[config.mk]
export PLATFORM = ihp-sg13g2
export DESIGN_NAME = counter_updown_mod
export DESIGN_NICKNAME = d
export VERILOG_FILES = /design/src/rtl/counter_updown_mod_pkg.sv /design/src/rtl/counter_updown_mod_tc_detect.sv /design/src/rtl/counter_updown_mod.sv
export SDC_FILE = /design/constraint.sdc
export NUM_CORES = 1
export LEC_CHECK = 0
export ABC_AREA = 1
export BUFFER_PORTS_ARGS = -buffer_cell sg13g2_buf_2
export CORE_AREA = 20 20 83 86
export CTS_BUF_LIST = sg13g2_buf_4 sg13g2_buf_8
export CTS_CLUSTER_DIAMETER = 150
export DETAILED_ROUTE_END_ITERATION = 7
export DIE_AREA = 0 0 103 106
export MAX_ROUTING_LAYER = Metal4
export PLACE_DENSITY = 0.34
export SYNTH_ARGS = -nofsm -noshare
export SYNTH_HDL_FRONTEND = slang
export SYNTH_HIERARCHICAL = 1
export SYNTH_SLANG_ARGS = --single-unit
[constraint.sdc]
create_clock -name CP -period 1 [get_ports CP]
set_input_delay 0.2 -clock CP [delete_from_list [all_inputs] [get_ports CP]]
set_output_delay 0.2 -clock CP [all_outputs]
set_load 0.005 [all_outputs]
[src/rtl/counter_updown_mod_pkg.sv]
// Shared constants, next-state action encoding and parameter legality check
// for the up/down modulo-N counter.
package counter_updown_mod_pkg;

   localparam logic UP          = 1'b0;
   localparam logic DOWN        = 1'b1;
   localparam logic LOAD_ACTIVE = 1'b0;

   typedef enum logic [1:0] {
      ACT_HOLD,
      ACT_COUNT,
      ACT_LOAD,
      ACT_RESET
   } act_e;

   function automatic bit modulus_ok(int width, int modulus);
      return (width >= 2) && (width <= 16) &&
             (modulus >= 2) && (modulus <= (1 << width));
   endfunction

endpackage

[src/rtl/counter_updown_mod_tc_detect.sv]
// Terminal-count detector: TERM is MODULUS-1 counting up and 0 counting down.
module counter_updown_mod_tc_detect
   import counter_updown_mod_pkg::*;
#(
   parameter int WIDTH   = 4,
   parameter int MODULUS = 16
) (
   input  logic [WIDTH-1:0] Q,
   input  logic             UD,
   output logic             at_term
);

   localparam logic [WIDTH-1:0] MAX_Q = WIDTH'(MODULUS - 1);

   logic [WIDTH-1:0] term;

   assign term    = (UD == UP) ? MAX_Q : '0;
   assign at_term = (Q == term);

endmodule

[src/rtl/counter_updown_mod.sv]
// Parametrised synchronous up/down modulo-N counter with 161-style EP/ET
// enables, cascadable CO and a sticky overflow flag.
module counter_updown_mod
   import counter_updown_mod_pkg::*;
#(
   parameter int WIDTH    = 4,
   parameter int MODULUS  = 16,
   parameter int SATURATE = 0
) (
   input  logic             CP,
   input  logic             CR,
   input  logic             LD,
   input  logic             EP,
   input  logic             ET,
   input  logic             UD,
   input  logic [WIDTH-1:0] D,
   output logic [WIDTH-1:0] Q,
   output logic             CO,
   output logic             OV
);

   localparam logic [WIDTH-1:0] MAX_Q   = WIDTH'(MODULUS - 1);
   localparam logic [WIDTH:0]   MOD_EXT = (WIDTH + 1)'(MODULUS);

   if (!modulus_ok(WIDTH, MODULUS)) begin : g_bad_param
      $error("counter_updown_mod: illegal WIDTH=%0d / MODULUS=%0d", WIDTH, MODULUS);
   end

   logic             at_term;
   logic [WIDTH-1:0] d_sat;
   act_e             act;

   counter_updown_mod_tc_detect #(
      .WIDTH   (WIDTH),
      .MODULUS (MODULUS)
   ) u_tc (
      .Q       (Q),
      .UD      (UD),
      .at_term (at_term)
   );

   // CO stays combinational so a chained stage sees it on the same edge.
   assign CO    = ET & at_term;
   assign d_sat = ({1'b0, D} < MOD_EXT) ? D : MAX_Q;

   always_comb begin
      act = ACT_HOLD;
      if (CR)
         act = ACT_RESET;
      else if (LD == LOAD_ACTIVE)
         act = ACT_LOAD;
      else if (EP & ET)
         act = ACT_COUNT;
   end

   always_ff @(posedge CP) begin
      unique case (act)
         ACT_RESET: begin
            Q  <= '0;
            OV <= 1'b0;
         end
         ACT_LOAD: begin
            Q  <= d_sat;
            OV <= 1'b0;
         end
         ACT_COUNT: begin
            if (at_term) begin
               OV <= 1'b1;
               if (SATURATE == 0)
                  Q <= (UD == DOWN) ? MAX_Q : '0;
            end else begin
               Q <= (UD == DOWN) ? Q - 1'b1 : Q + 1'b1;
            end
         end
         default: ;
      endcase
   end

endmodule

==> flow_summary_export.csv, run 1 <==
group,metric,value,unit
run_status,outcome,"completed",
run,cap_violations,0,
detailed_routing,vias,462,
setup_path,reg2reg_setup_slack,0.09,ns
sta,max-slew-margin-rel,92.9,%
detailed_routing,wl,1850,um
placed_design,dp_slack,-0.0129,ns
setup_path,regToRegStartpoint,"Q[0]",
sta,fin_worst_skew,0.00483,ns
sta,min_period_over_period,94.0,%
global_route,grt_pass1_wl,2840,um
synthesis,synth_cells,66,
sta,setup_violations,0,
power,power_density,543,nW/um^2
cells_and_area,final_layout_size_suffix_gt1_share,33.3,%
global_route,grtUsageTotal,3.56,%
setup_path,rr_worst_depth,7,
floorplan,die-area,10900,um^2
setup_path,reg2reg_to,"Q[3]",
min_path,hold_start,"D[0]",
sta,max_clock_freq,1060,MHz
clocking,cts_tree,"done",
detailed_routing,drt_drc_violations_left,0,
global_route,grt_overflow,0,
detailed_routing,via_per_inst,4.53,
cells_and_area,num-fill-cells,283,
clocking,root_buffer,"buf_4",
floorplan,start_util,20.1,%
cells_and_area,fin_cells,102,
synthesis,ys_seq_area_share,32.3,%
global_route,antenna_found_initial,0,
clocking,insertion_delay,0.16,ns
synthesis,syn_area,758,um^2
placed_design,place.gp.congestion,0.610,
sta,worst_slack,0.0603,ns
cells_and_area,nets,113,
setup_path,setup.worst_path.class,"flip-flop to output port",
floorplan,rows,16,
global_route,grt_pass1_vias,494,
detailed_routing,dr.pass1.iters,4,
clocking,clkTransAtPathRegs,0.03,ns
synthesis,ys_warn_count,4,
clocking,clockBufferDepth,2,
floorplan,die_x,103,um
cells_and_area,seq_area,252,um^2
floorplan,taps,0,
setup_path,end_kind,"output port",
floorplan,die_h,106,um
cells_and_area,syn2layout_area_growth,43.3,%
sta,tightest_slew,0.178,ns
synthesis,yosysTopAreaCell,"dfrbpq_1",
setup_path,worst_setup_path_start_kind,"flip-flop",
min_path,hold_end,"Q[0]",
clocking,clkSinkCount,5,
min_path,hold_depth,3,
power,p_leak,0.169,uW
synthesis,ys_ff_latch,5,
floorplan,pin_count,16,
placed_design,place_inst,96,
sta,fin_tns_setup,0,ns
detailed_routing,drtIter0Drc,21,
synthesis,avgSynthCellArea,11.5,um^2
cells_and_area,final_util,28.8,%
sta,finalHoldViolations,0,
setup_path,crit_arrival,0.74,ns
floorplan,coreArea,3770,um^2
clocking,cts_hold_buf,0,
min_path,hold_class,"primary input to flip-flop",
clocking,htree_levels,1,
sta,drv_fanout,0,
global_route,grt_max_degree,6,
placed_design,hpwl,1580,um
clocking,cts-buffers-inserted,3,
synthesis,ys_top_cells_by_area,"dfrbpq_1, nand2_1, inv_1",
power,p_total,590,uW
cells_and_area,layout_commonest_cell,"buf_2",
detailed_routing,wl_per_cell,18.1,um
synthesis,synth_cell_types,20,
power,ir_drop,5000,uV
cells_and_area,multi_input_area,455,um^2
synthesis,synth_top_area_share,32.3,%
setup_path,worst-path-max-fanout,5,
detailed_routing,ant_nets,0,
placed_design,io_buffers,15,
sta,rsz0062_at_grt,"true",
sta,period_needed,0.940,ns
cells_and_area,most-common-layout-cells,"buf_2, buf_1, inv_1, nand2_1",
cells_and_area,antenna_cells,0,
setup_path,required,0.80,ns
sta,slew_viol_final,0,
-- state kept, by name, indices dropped and copies added (netlist names) --
signal	flops
OV	1
Q	4
-- worst max-delay path by stage --
| stage | slack, ns | start | to |
|---|---|---|---|
| final | 0.06 | Q[1] | CO |
| after global routing | -0.02 | Q[1] | CO |
| after CTS | 0.02 | Q[0] | CO |
| after detailed placement | -0.01 | UD | Q[3] |
| after global placement | -0.03 | UD | Q[3] |
| after floorplan | 0.12 | Q[1] | Q[3] |
-- logic make-up after synthesis --
kind of cell | count (synthesis) | share of synthesized area, %
XOR/XNOR | 2 | 3.83
other | 1 | 0.957
AND/OR/NAND/NOR | 41 | 46.9
flip-flops | 5 | 32.3
AO/OA/AOI/OAI | 6 | 7.89
buffers and inverters | 11 | 8.13
-- final cells by class --
type | instances | share of cell area (%)
Clock buffer | 3 | 4.01
Clock inverter | 1 | 0.501
Inverter | 11 | 5.68
Multi-Input combinational cell | 49 | 41.9
Sequential cell | 5 | 23.2
Tie cell | 5 | 3.34
Timing Repair Buffer | 28 | 21.4
-- metrics by stage --
stage | area, um^2 | hold slack, ns
global route | 1090 | 0.250
finish | 1090 | 0.253
floorplan | 787 | 0.284
global placement | 1010 | 0.301
CTS | 1070 | 0.250
detailed placement | 1010 | 0.299
-- cells in the mapped netlist --
cell / n
inv_2: 1
nor2_1: 6
nand3_1: 6
nand4_1: 1
nor2b_1: 2
nand2_2: 3
xor2_1: 1
nor2b_2: 1
nand3b_1: 1
xnor2_1: 1
a21oi_1: 3
nor2_2: 3
nand2_1: 14
inv_1: 10
tiehi: 1
a221oi_1: 1
nand2b_1: 3
o21ai_1: 2
dfrbpq_1: 5
and2_1: 1
-- report_power, final --
part / internal (uW) / switching (uW)
Sequential: 291 / 11.5
Clock: 112 / 58.6
Combinational: 60.2 / 56.5
Total: 464 / 127
-- metal layers --
metal | global-route usage, % | up-vias | routed length (um)
Metal5 | - | - | 0
Metal4 | 0 | 0 | 7
Metal3 | 4.38 | 2 | 850
Metal2 | 5.98 | 185 | 987
Metal1 | - | 275 | -
-- timing repair --
action,4_1_cts,5_1_grt
gates resized for setup,5,2
endpoints found under the setup margin,1,2
gates cloned,0,0
setup buffers,1,2
pin swaps,0,3
-- worst max-delay path: stages (launching register included) --
cell and delay, ns:
dfrbpq_2 0.22, nand2_2 0.06, nor2_2 0.06, nand2_2 0.05, nand2_2 0.06, nand2_2 0.05, inv_1 0.03, buf_2 0.07
Power figures use the tool's default switching activity.
==> run 2, diff against run 1 <==
--- a/config.mk
+++ b/config.mk
@@ -6,7 +6,7 @@
 export NUM_CORES = 1
 export LEC_CHECK = 0
 export ABC_AREA = 1
-export BUFFER_PORTS_ARGS = -buffer_cell sg13g2_buf_2
+export BUFFER_PORTS_ARGS = -buffer_cell sg13g2_buf_4
 export CORE_AREA = 20 20 83 86
 export CTS_BUF_LIST = sg13g2_buf_4 sg13g2_buf_8
 export CTS_CLUSTER_DIAMETER = 150
==> run 2 against run 1 <==
Combinational power rose by 22%. Clock power about the same. Die area is the same. Largest power group unchanged.
==> flow_summary_export.csv, run 2 (same netlist as run 1, synthesis figures left out) <==
group,metric,value,unit
global_route,grt_overflow,0,
global_route,grt_max_degree,7,
setup_path,crit_arrival,0.75,ns
min_path,hold_class,"primary input to flip-flop",
floorplan,die_h,106,um
power,p_leak,0.162,uW
cells_and_area,antenna_cells,0,
placed_design,place.gp.congestion,0.610,
power,pwr-share-seq,48.8,%
global_route,grtUsagemetal3,4.58,%
setup_path,setup.worst_path.class,"flip-flop to output port",
clocking,cts-buffers-inserted,3,
cells_and_area,regMostFlops,"Q",
setup_path,worst-path-max-fanout,5,
global_route,grtUsageTotal,3.78,%
placed_design,hpwl,1560,um
run_status,outcome,"completed",
sta,fin_worst_skew,0.00696,ns
sta,finalHoldViolations,0,
global_route,grt_most_used_layer,"Metal2",
sta,min_period_over_period,94.8,%
clocking,root_buffer,"buf_4",
cells_and_area,layout_commonest_cell,"buf_1",
sta,worst_slack,0.0521,ns
floorplan,die-area,10900,um^2
detailed_routing,wl,1900,um
sta,fin_tns_setup,0,ns
placed_design,place_inst,98,
setup_path,critPathBufInv,2,
placed_design,dp_slack,0.00599,ns
sta,rsz0062_at_grt,"true",
detailed_routing,vias,488,
cells_and_area,fin_area,1220,um^2
sta,period_needed,0.948,ns
detailed_routing,ant_nets,0,
run,cap_violations,0,
clocking,cts_hold_buf,0,
detailed_routing,drtIter0Drc,20,
clocking,insertion_delay,0.16,ns
sta,setup_violations,0,
clocking,clockBufferDepth,2,
global_route,grt_pass1_vias,511,
global_route,grt_pass1_wl,3070,um
setup_path,critical-path-max-stage-delay,0.21,ns
clocking,clkTransAtPathRegs,0.03,ns
detailed_routing,wl_per_cell,17.6,um
placed_design,dpl-instance-area,1100,um^2
global_route,grt_use_metal2,6.44,%
detailed_routing,dr.pass1.iters,3,
cells_and_area,top_regs,"Q x4, OV x1",
power,ir_drop,3910,uV
cells_and_area,num-fill-cells,278,
placed_design,io_buffers,15,
cells_and_area,syn2layout_area_growth,61.2,%
cells_and_area,final_layout_size_suffix_gt1_share,32.4,%
setup_path,cpMostUsedCell,"nand2_2",
clocking,cts_tree,"done",
clocking,htree_levels,1,
power,p_total,620,uW
setup_path,required,0.80,ns
global_route,use_metal4,0,%
power,netSwitchingFraction,21.6,%
setup_path,cp_top_family,"simple AND/OR/NAND/NOR gates",
floorplan,rows,16,
global_route,antenna_found_initial,0,
power,internal-power,485,uW
floorplan,pin_count,16,
cells_and_area,nets,119,
floorplan,die_x,103,um
sta,slew_viol_final,0,
power,power_density,507,nW/um^2
sta,tightest_slew,0.204,ns
floorplan,taps,0,
detailed_routing,drt_drc_violations_left,0,
cells_and_area,fin_cells,108,
setup_path,crit_chain,"nand2_2 > nor2_2 > nand2_2 > nand2_2 > nand2_2 > inv_2 > buf_8",
setup_path,worst_setup_path_start_kind,"flip-flop",
setup_path,end_kind,"output port",
floorplan,coreArea,3770,um^2
power,clkPwrFrac,28.1,%
clocking,clkSinkCount,5,
floorplan,start_util,20.1,%
sta,drv_fanout,0,
sta,max_clock_freq,1050,MHz
setup_path,crit_slowest_cell,"dfrbpq_2",
detailed_routing,via_per_inst,4.52,
cells_and_area,largest_reg_flops,4,
cells_and_area,most-common-layout-cells,"buf_1, buf_4, nand2_1",
power,switchingPower,134,uW
sta,max-slew-margin-rel,91.9,%
power,pwr-share-comb,23.1,%
## run 2: stage by stage
stage | utilization [%] | hold slack (ns)
2_1_floorplan | - | 0.284
3_3_place_gp | 29.2 | 0.304
3_5_place_dp | 29.2 | 0.292
4_1_cts | 31.1 | 0.258
5_1_grt | 32.4 | 0.262
6_report | 32.4 | 0.262
## run 2: cell type report
class | count | area (um^2) | share of cell area, %
Clock inverter | 1 | 5.44 | 0.445
Tie cell | 5 | 36.3 | 2.97
Multi-Input combinational cell | 49 | 455 | 37.2
Inverter | 11 | 63.5 | 5.19
Clock buffer | 3 | 43.5 | 3.56
Timing Repair Buffer | 34 | 367 | 30.0
Sequential cell | 5 | 252 | 20.6
## run 2: repair_timing
action                     CTS  global route
pin swaps                    0            10
setup buffers                2             5
setup endpoints to repair    1             2
gates resized for setup      4             5
## run 2: routing by layer
metal / up-vias / wire length [um]
Metal5: - / 0
Metal3: 2 / 846
Metal4: 0 / 10
Metal1: 289 / -
Metal2: 197 / 1050
## run 2: path summary, 6_finish.rpt
check             start   end  slack, ns  cells past startpoint
hold / removal     D[1]  Q[1]       0.26                      3
setup / recovery   Q[1]    CO       0.05                      7
setup reg to reg   Q[1]  Q[3]       0.06                      8
hold reg to reg      OV    OV       0.30                      2
## run 2: worst reg2reg max path: stages (launching register included)
cell and delay (ns):
dfrbpq_2 0.21, xnor2_1 0.13, nor2b_2 0.07, nand2_2 0.04, nand2_1 0.05, nand2_1 0.04
nand3_1 0.10, a21oi_1 0.10, nand3_1 0.08
## run 2: power by group through the flow
stage	clock network [uW]	registers, uW	logic, uW
floorplan	0	302	58.0
global placement	0	303	131
detailed placement	0	303	129
CTS	179	302	135
global route	188	304	160
finish	174	302	143
==> run 3, diff against run 2 <==
--- a/config.mk
+++ b/config.mk
@@ -13,7 +13,7 @@
 export DETAILED_ROUTE_END_ITERATION = 7
 export DIE_AREA = 0 0 103 106
 export MAX_ROUTING_LAYER = Metal4
-export PLACE_DENSITY = 0.34
+export PLACE_DENSITY = 0.35
 export SYNTH_ARGS = -nofsm -noshare
 export SYNTH_HDL_FRONTEND = slang
 export SYNTH_HIERARCHICAL = 1
==> constraint.sdc (replaced) <==
create_clock -name CP -period 0.8 [get_ports CP]
set_input_delay 0.16 -clock CP [delete_from_list [all_inputs] [get_ports CP]]
set_output_delay 0.16 -clock CP [all_outputs]
set_load 0.005 [all_outputs]
==> run 3 against run 2 <==
The run now ends with negative setup slack unresolved. Cell count increased by 5.6%. Via count grew 1.4%. Worst hold slack worse by 0.041 ns. Sequential power is 25% higher. First-iteration DRC count shrank 20%. Clock power is 24% higher. Critical path type unchanged. Largest cell class unchanged.
==> flow_summary_export.csv, run 3 (same netlist as run 1, synthesis figures left out) <==
group,metric,value,unit
run_status,outcome,"complete, but fails checks",
run_status,violations,"negative setup slack",
floorplan,die-area,10900,um^2
detailed_routing,wl,1960,um
cells_and_area,antenna_cells,0,
global_route,grtUsageTotal,3.98,%
setup_path,startpoint,"Q[1]",
floorplan,coreArea,3770,um^2
detailed_routing,vias,495,
floorplan,die_x,103,um
clocking,insertion_delay,0.16,ns
sta,min_period_over_period,121,%
power,p_leak,0.158,uW
clocking,cts_tree,"done",
cells_and_area,nets,125,
clocking,root_buffer,"buf_4",
setup_path,worst-path-max-fanout,5,
setup_path,critPathBufInv,3,
setup_path,regToRegStartpoint,"Q[0]",
min_path,hold_end,"Q[0]",
global_route,grt_pass1_vias,555,
detailed_routing,ant_nets,0,
clocking,clkSinkCount,5,
global_route,grtUsagemetal3,4.77,%
sta,tightest_slew,0.167,ns
floorplan,rows,16,
setup_path,setup.worst_path.class,"flip-flop to output port",
cells_and_area,largest_reg_flops,4,
sta,period_needed,0.965,ns
sta,setup_violations,5,
detailed_routing,drt_drc_violations_left,0,
cells_and_area,syn2layout_area_growth,71.8,%
global_route,use_metal4,0,%
setup_path,crit_slowest_cell,"dfrbpq_2",
cells_and_area,final_layout_size_suffix_gt1_share,36.8,%
global_route,grt_use_metal2,6.85,%
setup_path,cpMostUsedCell,"nand2_2",
sta,worst_slack,-0.165,ns
run,cap_violations,0,
setup_path,rr_worst_depth,8,
setup_path,critical-path-max-stage-delay,0.22,ns
placed_design,io_buffers,15,
global_route,grt_pass1_wl,3230,um
detailed_routing,wl_per_cell,17.2,um
power,ir_drop,6340,uV
setup_path,crit_arrival,0.81,ns
global_route,grt_overflow,0,
setup_path,crit_chain,"nand2_2 > nor2_2 > nand2_2 > nand2_2 > buf_2 > nand2_2 > inv_2 > buf_8",
setup_path,worst_setup_path_start_kind,"flip-flop",
sta,max_clock_freq,1040,MHz
floorplan,die_h,106,um
min_path,hold_start,"D[0]",
floorplan,start_util,20.1,%
global_route,grt_max_degree,6,
sta,fin_hold_ws,0.222,ns
setup_path,reg2reg_setup_slack,-0.15,ns
placed_design,place.gp.congestion,0.610,
floorplan,pin_count,16,
floorplan,taps,0,
power,power_density,611,nW/um^2
setup_path,required,0.64,ns
cells_and_area,most-common-layout-cells,"buf_1, buf_4, inv_1, nand2_1, nand2_2",
sta,finalHoldViolations,0,
clocking,cts-buffers-inserted,3,
detailed_routing,dr.pass1.iters,4,
detailed_routing,via_per_inst,4.34,
global_route,antenna_found_initial,0,
setup_path,end_kind,"output port",
sta,drv_fanout,0,
setup_path,cp_top_family,"simple AND/OR/NAND/NOR gates",
cells_and_area,regMostFlops,"Q",
clocking,cts_hold_buf,0,
setup_path,crit_cells,8,
cells_and_area,top_regs,"Q x4, OV x1",
cells_and_area,final_util,34.5,%
sta,slew_viol_final,0,
sta,rsz0062_at_grt,"true",
sta,max-slew-margin-rel,93.3,%
sta,fin_worst_skew,0.00617,ns
setup_path,reg2reg_to,"Q[3]",
clocking,clkTransAtPathRegs,0.04,ns
placed_design,hpwl,1640,um
global_route,grt_most_used_layer,"Metal2",
detailed_routing,drtIter0Drc,16,
cells_and_area,layout_commonest_cell,"buf_1",
min_path,hold_class,"primary input to flip-flop",
min_path,hold_depth,3,
clocking,htree_levels,1,
clocking,clockBufferDepth,2,
==> run 3: cell types whose count changed in the layout (fill, tap and decap cells not counted), sizes merged <==
cell  change
buf       +6
==> run 3: worst max path at each step <==
stage | to | slack, ns
final | CO | -0.17
after global routing | Q[3] | -0.26
after CTS | CO | -0.17
after detailed placement | Q[3] | -0.15
after global placement | Q[3] | -0.17
after floorplan | Q[3] | -0.04
==> run 3: final cells by class <==
type / instances / area (um^2)
clock inverter: 1 / 5.44
multi-input combinational: 49 / 472
fill: 277 / 2470
timing repair buffer: 40 / 430
inverter: 11 / 63.5
clock buffer: 3 / 43.5
sequential: 5 / 252
tie: 5 / 36.3
==> run 3: power by group <==
group,total (uW),internal (uW),switching [uW]
clock,216,140,75.7
combinational,201,119,82.6
sequential,378,364,14.2
total,795,623,173
==> run 3: worst min-delay path: cells and delay by family <==
family	cells	cell delay, ns
buffers and inverters	1	0.06
AO/OA/AOI/OAI	1	0.07
AND/OR/NAND/NOR	1	0.03
==> run 3: repair_timing <==
action / CTS / global route
setup endpoints to repair: 5 / 6
setup buffers: 5 / 0
resized for setup: 10 / 3
pin swaps: 3 / 1
==> run 3: layer usage <==
layer	routed length [um]	part of all wire [%]
Metal4	14	0.71
Metal2	1070	55
Metal5	0	0
Metal3	869	44
==> run 3: per-stage QoR <==
step / instances / total power [uW] / setup WS, ns / TNS [ns] / instance area, um^2
after floorplan: 70 / 456 / -0.0354 / -0.0354 / 795
after global placement: 106 / 558 / -0.167 / -0.591 / 1170
after detailed placement: 106 / 555 / -0.145 / -0.526 / 1170
after CTS: 114 / 800 / -0.166 / -0.704 / 1280
after global routing: 114 / 842 / -0.258 / -1.05 / 1300
final: 114 / 795 / -0.165 / -0.562 / 1300
